===== config.mk =====
export PLATFORM = asap7
export DESIGN_NAME = axi_burst_master
export DESIGN_NICKNAME = d
export VERILOG_FILES = /design/src/rtl/axi_master_pkg.sv /design/src/rtl/axi_beat_cnt.sv /design/src/rtl/axi_burst_master.sv
export SDC_FILE = /design/constraint.sdc
export NUM_CORES = 1
export LEC_CHECK = 0
export ABC_AREA = 1
export BUFFER_PORTS_ARGS = -buffer_cell BUFx2_ASAP7_75t_R
export CAP_MARGIN = 30
export CORE_MARGIN = 1
export CORE_UTILIZATION = 40
export CORNER = WC
export CTS_CLUSTER_DIAMETER = 20
export DETAILED_ROUTE_END_ITERATION = 16
export PLACE_DENSITY = 0.77
export SYNTH_ARGS = -nofsm -noshare
export SYNTH_HDL_FRONTEND = slang
export SYNTH_SLANG_ARGS = --single-unit

===== constraint.sdc =====
# times in ps, capacitances in fF
create_clock -name clk -period 530 [get_ports clk]
set_input_delay 79.5 -clock clk [delete_from_list [all_inputs] [get_ports clk]]
set_output_delay 79.5 -clock clk [all_outputs]
set_load 1 [all_outputs]

===== src/rtl/axi_master_pkg.sv =====
// Shared types and constants for the CPU-side AXI4 burst master.
package axi_master_pkg;

    typedef enum logic [2:0] {
        ST_IDLE,
        ST_RADDR,
        ST_RDATA,
        ST_WRITE,
        ST_WRESP,
        ST_DONE
    } state_e;

    localparam logic [1:0] BURST_INCR = 2'b01;
    localparam logic [1:0] RESP_OKAY  = 2'b00;

    // AxSIZE encoding for a full-width beat: log2(data_w / 8).
    function automatic logic [2:0] size_of(input int unsigned data_w);
        logic [2:0] s;
        s = '0;
        for (int unsigned i = 0; i < 8; i++) begin
            if ((32'd8 << i) == data_w) s = 3'(i);
        end
        return s;
    endfunction

endpackage


===== src/rtl/axi_beat_cnt.sv =====
// 4-bit beat counter: clears on load, advances per handshake, flags the final beat.
module axi_beat_cnt (
    input  logic       clk,
    input  logic       rst,
    input  logic       load_i,
    input  logic       incr_i,
    input  logic [3:0] len_i,
    output logic [3:0] cnt_o,
    output logic       last_o
);

    logic [3:0] cnt_q, cnt_d;

    always_comb begin
        cnt_d = cnt_q;
        if (load_i)      cnt_d = '0;
        else if (incr_i) cnt_d = cnt_q + 4'd1;
    end

    always_ff @(posedge clk or negedge rst) begin
        if (!rst) cnt_q <= '0;
        else      cnt_q <= cnt_d;
    end

    assign cnt_o  = cnt_q;
    assign last_o = (cnt_q == len_i);

endmodule


===== src/rtl/axi_burst_master.sv =====
// CPU SRAM-style port (CEB/WEB/BWEB) to AXI4 master with INCR bursts, one transaction outstanding.
// Optional macro AXI_MASTER_ERR_EN enables the sticky response/beat-count error flag.
module axi_burst_master
    import axi_master_pkg::*;
#(
    parameter int unsigned ADDR_W   = 32,
    parameter int unsigned DATA_W   = 32,
    parameter int unsigned ID_W     = 4,
    parameter int unsigned ID_VAL   = 0,
    parameter int unsigned MAX_LEN  = 16,
    parameter int unsigned WRITE_EN = 1
) (
    input  logic                  clk,
    input  logic                  rst,
    input  logic                  CEB,
    input  logic                  WEB,
    input  logic [ADDR_W-1:0]     addr,
    input  logic [DATA_W/8-1:0]   bweb,
    input  logic [DATA_W-1:0]     writeData,
    input  logic [3:0]            burst_len,
    output logic [DATA_W-1:0]     readData,
    output logic                  rbeat,
    output logic                  wnext,
    output logic                  busBusy,
    output logic                  err,
    input  logic                  err_clr,
    output logic [ID_W-1:0]       ARID,
    output logic [ADDR_W-1:0]     ARADDR,
    output logic [7:0]            ARLEN,
    output logic [2:0]            ARSIZE,
    output logic [1:0]            ARBURST,
    output logic                  ARVALID,
    input  logic                  ARREADY,
    input  logic [ID_W-1:0]       RID,
    input  logic [DATA_W-1:0]     RDATA,
    input  logic [1:0]            RRESP,
    input  logic                  RLAST,
    input  logic                  RVALID,
    output logic                  RREADY,
    output logic [ID_W-1:0]       AWID,
    output logic [ADDR_W-1:0]     AWADDR,
    output logic [7:0]            AWLEN,
    output logic [2:0]            AWSIZE,
    output logic [1:0]            AWBURST,
    output logic                  AWVALID,
    input  logic                  AWREADY,
    output logic [DATA_W-1:0]     WDATA,
    output logic [DATA_W/8-1:0]   WSTRB,
    output logic                  WLAST,
    output logic                  WVALID,
    input  logic                  WREADY,
    input  logic [ID_W-1:0]       BID,
    input  logic [1:0]            BRESP,
    input  logic                  BVALID,
    output logic                  BREADY
);

    localparam logic       WEN     = (WRITE_EN != 0);
    localparam logic [3:0] LEN_CAP = 4'(MAX_LEN - 1);
    localparam logic [2:0] SIZE    = size_of(DATA_W);

    state_e                state_q, state_d;
    logic [ADDR_W-1:0]     addr_q, addr_d;
    logic [3:0]            len_q, len_d;
    logic [DATA_W/8-1:0]   bweb_q, bweb_d;
    logic                  aw_done_q, aw_done_d;
    logic                  w_done_q, w_done_d;
    logic [DATA_W-1:0]     rdata_q, rdata_d;
    logic                  rbeat_q;
    logic                  cnt_load;
    logic                  r_hs, w_hs, aw_hs, b_hs;
    logic                  r_last, w_last, r_mismatch;
    logic [3:0]            r_cnt, w_cnt;
    logic [3:0]            len_in;

    assign len_in = (burst_len > LEN_CAP) ? LEN_CAP : burst_len;

    assign r_hs  = RVALID & RREADY;
    assign w_hs  = WVALID & WREADY;
    assign aw_hs = AWVALID & AWREADY;
    assign b_hs  = BVALID & BREADY;
    // An early RLAST (before the counted last beat) or a late one both end up here.
    assign r_mismatch = r_hs & (RLAST != r_last);

    always_comb begin
        state_d   = state_q;
        addr_d    = addr_q;
        len_d     = len_q;
        bweb_d    = bweb_q;
        aw_done_d = aw_done_q;
        w_done_d  = w_done_q;
        cnt_load  = 1'b0;
        unique case (state_q)
            ST_IDLE: begin
                if (!CEB) begin
                    addr_d    = addr;
                    len_d     = len_in;
                    bweb_d    = bweb;
                    aw_done_d = 1'b0;
                    w_done_d  = 1'b0;
                    cnt_load  = 1'b1;
                    // An ignored write still passes through DONE so the CPU is not stalled.
                    if (WEB)      state_d = ST_RADDR;
                    else if (WEN) state_d = ST_WRITE;
                    else          state_d = ST_DONE;
                end
            end
            ST_RADDR: if (ARREADY) state_d = ST_RDATA;
            ST_RDATA: if (r_hs && RLAST) state_d = ST_DONE;
            ST_WRITE: begin
                aw_done_d = aw_done_q | aw_hs;
                w_done_d  = w_done_q | (w_hs & WLAST);
                if (aw_done_d && w_done_d) state_d = ST_WRESP;
            end
            ST_WRESP: if (BVALID) state_d = ST_DONE;
            ST_DONE:  state_d = ST_IDLE;
            default:  state_d = ST_IDLE;
        endcase
    end

    always_comb begin
        rdata_d = rdata_q;
        if (r_hs) rdata_d = RDATA;
    end

    always_ff @(posedge clk or negedge rst) begin
        if (!rst) begin
            state_q   <= ST_IDLE;
            addr_q    <= '0;
            len_q     <= '0;
            bweb_q    <= '1;
            aw_done_q <= 1'b0;
            w_done_q  <= 1'b0;
            rdata_q   <= '0;
            rbeat_q   <= 1'b0;
        end else begin
            state_q   <= state_d;
            addr_q    <= addr_d;
            len_q     <= len_d;
            bweb_q    <= bweb_d;
            aw_done_q <= aw_done_d;
            w_done_q  <= w_done_d;
            rdata_q   <= rdata_d;
            rbeat_q   <= r_hs;
        end
    end

    axi_beat_cnt u_rcnt (
        .clk   (clk),
        .rst   (rst),
        .load_i(cnt_load),
        .incr_i(r_hs),
        .len_i (len_q),
        .cnt_o (r_cnt),
        .last_o(r_last)
    );

    axi_beat_cnt u_wcnt (
        .clk   (clk),
        .rst   (rst),
        .load_i(cnt_load),
        .incr_i(w_hs),
        .len_i (len_q),
        .cnt_o (w_cnt),
        .last_o(w_last)
    );

    assign ARID    = ID_W'(ID_VAL);
    assign ARADDR  = addr_q;
    assign ARLEN   = {4'b0000, len_q};
    assign ARSIZE  = SIZE;
    assign ARBURST = BURST_INCR;
    assign ARVALID = (state_q == ST_RADDR);
    assign RREADY  = (state_q == ST_RDATA);

    assign AWID    = WEN ? ID_W'(ID_VAL) : '0;
    assign AWADDR  = WEN ? addr_q : '0;
    assign AWLEN   = WEN ? {4'b0000, len_q} : '0;
    assign AWSIZE  = WEN ? SIZE : '0;
    assign AWBURST = WEN ? BURST_INCR : '0;
    assign AWVALID = WEN & (state_q == ST_WRITE) & ~aw_done_q;
    assign WDATA   = WEN ? writeData : '0;
    assign WSTRB   = WEN ? ~bweb_q : '0;
    assign WLAST   = WEN & w_last;
    assign WVALID  = WEN & (state_q == ST_WRITE) & ~w_done_q;
    assign BREADY  = WEN & (state_q == ST_WRESP);

    assign readData = rdata_q;
    assign rbeat    = rbeat_q;
    assign wnext    = w_hs;
    assign busBusy  = ((state_q == ST_IDLE) & ~CEB) |
                      ((state_q != ST_IDLE) & (state_q != ST_DONE));

`ifdef AXI_MASTER_ERR_EN
    logic err_q, err_d, err_set;

    assign err_set = (r_hs & ((RRESP != RESP_OKAY) | r_mismatch)) |
                     (b_hs & (BRESP != RESP_OKAY));

    always_comb begin
        err_d = err_q;
        if (err_set)      err_d = 1'b1;
        else if (err_clr) err_d = 1'b0;
    end

    always_ff @(posedge clk or negedge rst) begin
        if (!rst) err_q <= 1'b0;
        else      err_q <= err_d;
    end

    assign err = err_q;

    logic unused_ok;
    assign unused_ok = ^{RID, BID, r_cnt, w_cnt};
`else
    assign err = 1'b0;

    logic unused_ok;
    assign unused_ok = ^{RID, BID, r_cnt, w_cnt, RRESP, BRESP, err_clr, r_mismatch};
`endif

`ifndef SYNTHESIS
    logic [ADDR_W-1:0] burst_end;
    assign burst_end = addr_q + ADDR_W'(len_q) * ADDR_W'(DATA_W / 8);

    always_ff @(posedge clk) begin
        if (rst && (ARVALID || AWVALID)) begin
            assert (burst_end[ADDR_W-1:12] == addr_q[ADDR_W-1:12])
                else $error("axi_burst_master: burst crosses a 4KB boundary");
        end
    end
`endif

endmodule


Word level (Yosys, flattened, before mapping) --
Cells that the tools add are included.
Cells by class: $add $sub $neg 1, equal/unequal tests 11, mux-type cells 14, bitwise logic cells 15, reduce and logical (&&, ||, !) cells 9
Operators with widths (number):
- 2-to-1 mux 3 bit | 5
- case mux 3 bit (5 select lines) | 1
- bitwise AND 1 bit | 8
- 2-to-1 mux 4 bit | 2
- equality test 3 x 2 -> 1 bit, second input constant | 2
- != test 2 bit, second input constant | 3
- AND reduction 5 bit | 1
- adder 4 x 1 -> 4 bit, second input constant | 1
- equality test 4 bit | 1
- != test 2 x 1 -> 1 bit, second input constant | 2
- inverter 4 bit | 1
- case mux 1 bit (2 select lines) | 2
- AND reduction 2 bit | 2
- nonzero test 2 bit | 2
- equality test 3 x 1 -> 1 bit, second input constant | 1
- equality test 3 bit, second input constant | 1
- zero test 3 bit | 1
- 2-to-1 mux 1 bit | 3
- != test 3 bit, second input constant | 1
- inverter 1 bit | 3
- OR 1 bit | 3
- nonzero test 3 bit | 1
- logical AND 1 bit | 2
- 2-to-1 mux 2 bit | 1
Storage, ports and cells: flip-flop bits (word level) 82, input bits 127, logic and storage cells 59

Depth between registers and ports, before layout --
Gate-level depths: netlist of the first run.
word-level depth 8, gate-level depth with buffers 8, gate-level depth less buffers 8

Hierarchy --
A second synthesis of the first run with hierarchy kept.
Second synthesis, totals: cell total of the unflattened synthesis 491, area total of the unflattened synthesis 64.866 um^2
Modules (own cells, without submodules):
- axi_burst_master | instances 1, cells each 461, area each 60.420 um^2
- axi_beat_cnt | instances 1, cells each 30, area each 4.447 um^2

Worst setup path before layout of the first run --
Ideal clock, no wire load.
path kind reg2reg, from reg state_q[1], to reg w_done_q, library setup time 34.6 ps, arrival time 363.6 ps, slack 131.8 ps, cell stages (with the launch flop) 8, path buffers 2, clock period less this slack 398.2 ps, cells stage by stage DFFASRHQNx1 NAND2x1 NOR2x1 AND2x2 INVx2 BUFx4f BUFx6f AO22x2
Between the ends: longest elaborated chain between the ends 6
RTL lines:
- start: declaration | line axi_burst_master.sv:62 | state_e state_q, state_d;
- start signal: assignment | line axi_burst_master.sv:137 | state_q <= state_d;
- equality test 3 x 2 -> 1 bit | line axi_burst_master.sv:93, axi_burst_master.sv:185
- bitwise AND 1 bit | line axi_burst_master.sv:185 | assign WVALID = WEN & (state_q == ST_WRITE) & ~w_done_q;
- bitwise AND 1 bit | line axi_burst_master.sv:79 | assign w_hs = WVALID & WREADY;
- bitwise AND 1 bit | line axi_burst_master.sv:112 | w_done_d = w_done_q | (w_hs & WLAST);
- OR 1 bit | line axi_burst_master.sv:112
- case mux 1 bit (2 select lines) | line axi_burst_master.sv:93 | unique case (state_q)
- end signal: assignment | line axi_burst_master.sv:142 | w_done_q <= w_done_d;
- end: declaration | line axi_burst_master.sv:67 | logic w_done_q, w_done_d;
Several ways; a longest one is shown, not always the timed one. A chain may end at the register's enable or synchronous reset.

Worst setup path after layout of the first run --
from reg state_q[1], to out busBusy
Between the ends: longest elaborated chain between the ends 3
RTL lines:
- != test 3 bit, or another cell as far along | line axi_burst_master.sv:192 | ((state_q != ST_IDLE) & (state_q != ST_DONE));
- bitwise AND 1 bit (on tied branches) | line axi_burst_master.sv:192, axi_burst_master.sv:191
- OR 1 bit * | line axi_burst_master.sv:191 | assign busBusy = ((state_q == ST_IDLE) & ~CEB) |
- end: declaration | line axi_burst_master.sv:24 | output logic busBusy,
Mark *: on every way between the ends. The rest lies on a longest branch, timed or not.

==> results.ini, run 1 <==
[critical_path]
rrSetupSlack_ps=71
reg2reg_depth=6
crit_family=simple AND/OR/NAND/NOR gates
worstReg2RegStart=state_q[0]$_DFFE_PN0P_
cpPeakStageDelay_ps=91
worstSetupEndpointType=primary output
path_class=reg -> out
worst_ep_arrival_time_ps=431
startpoint_type=register
slowest_stage=DFFASRHQNx1
critPathBufInv=2
path_cells=BUFx3, NAND2x1, NOR2x2, NAND2x1, AND2x2, BUFx2
required_ps=451
r2r-end=u_wcnt.cnt_o[1]$_DFFE_PN0P_
worst_path_most_repeated_cell=NAND2x1
cp_max_fo=8

[clock_network]
clock_sinks=82
numCtsBuffers=9
cts_tree=done
clock_latency_ps=93
path_clk_slew_ps=39
cts-root-buf=BUFx4
htree_levels=3
clk_path_buf_depth=2

[hold_path]
hp-class=in -> reg
hold_depth=2
whs_endpoint=bweb_q[1]$_DFFE_PN1P_
min-delay-start=bweb[1]

[synth]
avgSynthCellArea_um2=0.129
synth_top_area_cell=DFFASRHQNx1
yosys.area_share.simple_pct=17.3
ys_ff_latch=82
synth_comb_area_leader=buffers and inverters
synth_cell_types=29
ys_warn_count=1
synth-xor-area-share_pct=2.24
synthAdderAreaFrac_pct=0
synth-compound-area-share_pct=12.1
synth_area_um2=64.3
synthTopCellsByArea=DFFASRHQNx1, BUFx2, AO21x1
synth_top_area_share_pct=48.3
ys_seq_area_share_pct=48.3
syn_inst=499

[power_and_ir_drop]
irDropWorstVdd_mv=2.01
p_leak_nw=753
p_per_area_nw_per_um2=9090

[sta]
slew_violations=0
hold_viol=0
worst_clock_skew_ps=6.96
slew-limit-headroom_pct=37.9
worst_pin_slew_ps=199
setup_viol=0
rsz0062_at_grt=false
fmax_mhz=1960
period_share_pct=96.3
setup_tns_ps=0
min_period_ps=511

[global_route]
grt_max_degree=52
grt_pass1_vias=4540
track_usage_pct=8.07
gr-total-overflow=0
grt_pass1_wl_mm=2.20

[floorplanning]
start_util_pct=41.0
core-area_um2=157
fp.dieW_um=14.7
rows=46
die-area_um2=215
die_y_um=14.7
pin_count=303

[finish]
syn_to_final_growth_pct=24.5
stdcell_count=802
diodes=0
nets=832
layout-drive-gt1-share_pct=35.2

[run]
drv_cap=0

[drt]
wl_per_cell_um=1.80
drcViolationCount=0
viasPerCell=5.93
drtIter0Drc=120
ant_nets=0
vias=4759
first_pass_iters=4
totalWireLength_mm=1.44

[place]
gp_congestion=0.549
dpl.cell_count=785
hpwl_mm=1.11
portBuffers=198

[run_status]
status=complete, no violations

-- how the worst max path moves through the flow --
stage | depth (start not counted) | slack [ps] | startpoint | end
after floorplan | 7 | 132 | state_q[1]$_DFFE_PN0P_ | w_done_q$_DFFE_PN0P_
after global placement | 6 | 39 | state_q[1]$_DFFE_PN0P_ | u_wcnt.cnt_o[1]$_DFFE_PN0P_
after detailed placement | 6 | 36 | state_q[1]$_DFFE_PN0P_ | u_wcnt.cnt_o[1]$_DFFE_PN0P_
after CTS | 5 | 5 | state_q[1]$_DFFE_PN0P_ | RREADY
after global routing | 6 | 0.1 | state_q[1]$_DFFE_PN0P_ | busBusy
final | 6 | 19 | state_q[1]$_DFFE_PN0P_ | busBusy
-- kinds of logic (layout without fill, tap and decap cells) --
kind of cell | after synthesis | in the layout
AO/OA/AOI/OAI | 85 | 85
other | 2 | 109
XOR/XNOR | 9 | 9
AND/OR/NAND/NOR | 119 | 119
flip-flops | 82 | 82
buffers and inverters | 202 | 306
-- state kept, by name, indices dropped and copies added, names as in the netlist --
register      count
aw_done_q         1
readData         32
u_wcnt.cnt_o      4
len_q             4
ARADDR           32
state_q           3
bweb_q            4
rbeat             1
w_done_q          1
-- synth_stat cells (all sizes together) --
library cell,n
XNOR2,5
DFFASRHQN,82
TIELO,1
AND3,72
AOI21,5
OAI21,4
INV,83
AO22,1
NOR2,17
NAND3,3
AND2,4
AO21,75
BUF,119
OR3,6
NAND2,16
NOR3,1
TIEHI,1
XOR2,4
-- per-layer routing --
layer	up-vias	global-route usage, %	routed length (um)
M7	-	0	0
M1	1766	-	-
M3	395	14.1	595
M5	10	3.98	105
M6	0	0.181	1
M4	153	4.56	239
M2	2435	17.4	497
-- placed cells by master, fill, tap and decap left out, types with 5 or more instances in the layout --
cell type | Yosys | routed
BUFx2 | 107 | 201
TIEHIx1 | 1 | 86
DFFASRHQNx1 | 82 | 82
INVx1 | 79 | 78
AO21x1 | 74 | 74
AND3x1 | 71 | 71
TIELOx1 | 1 | 23
NAND2x1 | 15 | 15
NOR2x1 | 14 | 13
BUFx4 | 0 | 10
OR3x1 | 6 | 6
XNOR2x2 | 5 | 5
AOI21x1 | 5 | 5
-- per-stage QoR --
| step | hold slack (ps) | setup slack (ps) | utilization [%] | instance area (um^2) | power, mW |
|---|---|---|---|---|---|
| after floorplan | 36.7 | 132 | - | 69.0 | 0.533 |
| after global placement | 102 | 38.7 | 49.6 | 77.8 | 0.626 |
| after detailed placement | 102 | 35.5 | 49.6 | 77.8 | 0.630 |
| after CTS | 7.00 | 4.66 | 51.0 | 80.0 | 0.733 |
| after global routing | 2.50 | 0.149 | 51.0 | 80.1 | 0.759 |
| final | 10.1 | 19.4 | 51.0 | 80.1 | 0.728 |
-- worst register-to-register path, delay by kind of cell (launching register included) --
kind / cells / stage delay (ps)
simple gates: 4 / 227
flops: 1 / 120
buf+inv: 2 / 85
-- what timing repair did --
action,in CTS,in global routing
hold buffers,0,0
gates resized for setup,2,2
setup buffers,1,0
setup endpoints to repair,2,1
-- final cells by class --
class / instances / area, um^2
clock buffer: 14 / 1.88
clock inverter: 2 / 0.160
fill: 856 / 76.9
inverter: 83 / 3.79
multi-input combinational: 213 / 20.4
sequential: 82 / 31.1
tap: 92 / 2.68
tie: 109 / 4.77
timing repair buffer: 207 / 15.3
-- power by group --
group | internal, mW | switching, mW
Combinational | 0.182 | 0.191
Sequential | 0.227 | 0.0254
Clock | 0.0536 | 0.0481
Power figures use the tool's default switching activity.
==> inputs of run 2 (changes only) <==
--- a/config.mk
+++ b/config.mk
@@ -13,7 +13,7 @@
 export CORNER = WC
 export CTS_CLUSTER_DIAMETER = 20
 export DETAILED_ROUTE_END_ITERATION = 16
-export PLACE_DENSITY = 0.77
+export PLACE_DENSITY = 0.71
 export SYNTH_ARGS = -nofsm -noshare
 export SYNTH_HDL_FRONTEND = slang
 export SYNTH_SLANG_ARGS = --single-unit
==> run 2 against run 1 <==
Net effect: sequential power hardly changed; clock power down 12%; highest routed layer unchanged; register-to-register slack better by 32 ps; first-iteration DRC count decreased by 19%; final area down 0.18%; die area is the same; critical path type unchanged; setup slack improved by 5.3 ps; sequential cell count is the same; power is 1.2% lower; largest power group unchanged; clock-buffer cell count is the same.
==> results.ini, run 2 (synthesis gave the netlist of run 1 again) <==
[run_status]
status=complete, no violations

[sta]
hold_viol=0  ; unchanged
worst_pin_slew_ps=190  ; -8.73 ps
rsz0062_at_grt=false
hold-worst-slack_ps=11.1  ; +0.944 ps
fmax_mhz=1980  ; +1.1%
setup_tns_ps=0  ; unchanged
setup_viol=0  ; unchanged
slew-limit-headroom_pct=40.7  ; +2.7 points
worst_clock_skew_ps=8.11  ; +1.15 ps
min_period_ps=505  ; -5.33 ps
period_share_pct=95.3  ; -1.0 points
slew_violations=0  ; unchanged

[global_route]
grt_pass1_wl_mm=2.26  ; +2.8%
gr-total-overflow=0  ; unchanged
grt_max_degree=46  ; -12%
grt_pass1_vias=4618  ; +1.7%
track_usage_pct=8.25  ; +0.18 points

[critical_path]
worst_ep_arrival_time_ps=426  ; -5 ps
startpoint_type=register
worstSetupEndpointType=primary output
required_ps=451  ; about the same
path_class=reg -> out
cp_max_fo=33  ; +25

[power_and_ir_drop]
internal_power_mw=0.455  ; -1.6%
p_per_area_nw_per_um2=9000  ; -1.0%
fin_total_pwr_mw=0.719  ; -1.2%
irDropWorstVdd_mv=1.82  ; -9.3%
power.share.sequential_pct=35.2  ; +0.5 points
p_clk_share_pct=12.5  ; -1.5 points
switching_share_pct=36.6  ; +0.26 points
p_leak_nw=749  ; -0.51%
pwr-share-comb_pct=52.3  ; +0.9 points
switching_power_mw=0.263  ; -0.50%

[finish]
diodes=0  ; unchanged
layout_commonest_cell=BUFx2
layout_common_cells=BUFx2, TIEHIx1, DFFASRHQNx1
nets=834  ; +0.24%
layout-drive-gt1-share_pct=35.3  ; +0.091 points
syn_to_final_growth_pct=24.3

[clock_network]
clk_path_buf_depth=2  ; unchanged
cts_tree=done
cts-root-buf=BUFx4
htree_levels=3  ; unchanged
clock_sinks=82  ; unchanged
numCtsBuffers=9  ; unchanged
path_clk_slew_ps=38  ; about the same
clock_latency_ps=93  ; about the same

[drt]
ant_nets=0  ; unchanged
drcViolationCount=0  ; unchanged
wl_per_cell_um=1.86  ; +3.8%
drtIter0Drc=97  ; -19%
first_pass_iters=4  ; unchanged
totalWireLength_mm=1.50  ; +4.0%
vias=4855  ; +2.0%
viasPerCell=6.05  ; +1.9%

[floorplanning]
rows=46  ; unchanged
core-area_um2=157  ; unchanged
pin_count=303  ; unchanged
die-area_um2=215  ; unchanged
die_y_um=14.7  ; unchanged
start_util_pct=41.0  ; unchanged
fp.dieW_um=14.7  ; unchanged

[place]
gp_congestion=0.594  ; +8.2%
hpwl_mm=1.17  ; +5.2%
portBuffers=198  ; unchanged

[hold_path]
hp-class=in -> reg

[run]
drv_cap=0  ; unchanged

## run 2: cell types whose count changed in the layout (fill, tap and decap cells not counted), sizes merged
cell,delta
INV,-1
BUF,+2
## run 2: per-layer routing
metal | wire, um | up-vias | global-route usage, %
M4 | 246 | 156 | 4.71
M3 | 626 | 401 | 14.7
M5 | 107 | 12 | 3.74
M6 | 1 | 0 | 0.211
M2 | 515 | 2517 | 17.7
M7 | 0 | - | 0
M1 | - | 1769 | -
## run 2: final cells by class
type / instances / area (um^2)
clock inverter: 1 / 0.0729
sequential: 82 / 31.1
inverter: 83 / 3.79
tap: 92 / 2.68
timing repair buffer: 209 / 15.5
tie: 109 / 4.77
multi-input combinational: 213 / 20.4
clock buffer: 14 / 1.65
fill: 866 / 77.0
## run 2: path summary, 6_finish.rpt
check / start / to / slack, ps / cells after the start
worst min register to register: readData[21]$_DFFE_PN0P_ / readData[21]$_DFFE_PN0P_ / 102 / 2
worst max-delay path: state_q[1]$_DFFE_PN0P_ / RREADY / 25 / 5
max in group asynchronous: rst / readData[13]$_DFFE_PN0P_ / 333 / 2
worst min-delay path: bweb[0] / bweb_q[0]$_DFFE_PN1P_ / 11 / 2
min in group asynchronous: rst / readData[30]$_DFFE_PN0P_ / 14 / 1
worst max register to register: state_q[0]$_DFFE_PN0P_ / u_wcnt.cnt_o[1]$_DFFE_PN0P_ / 103 / 6
## run 2: power by group through the flow
stage,Combinational [mW],Clock (mW),Sequential [mW]
after global placement,0.368,0,0.258
after floorplan,0.277,0,0.256
after CTS,0.377,0.0916,0.254
after detailed placement,0.372,0,0.259
final,0.376,0.0900,0.253
after global routing,0.398,0.0962,0.256
## run 2: worst max-delay path: stages, from the launching register on
cell and delay, ps:
DFFASRHQNx1 98, BUFx2 49, INVx8 20, AND3x1 57, BUFx6f 54, BUFx2 44
## run 2: repair_timing
item | CTS | global route
endpoints found under the setup margin | 2 | 2
setup buffers | 2 | 1
resized for setup | 2 | 3
hold buffers | 0 | 0
## run 2: per-stage QoR
stage          setup slack (ps)  util (%)  area (um^2)  instances
2_1_floorplan               132         -         69.0        606
3_3_place_gp               73.5      49.6         77.8        785
3_5_place_dp               66.6      49.6         77.8        785
4_1_cts                    3.89      50.8         79.8        802
5_1_grt                    4.71      50.9         79.9        803
6_report                   24.7      50.9         79.9        803
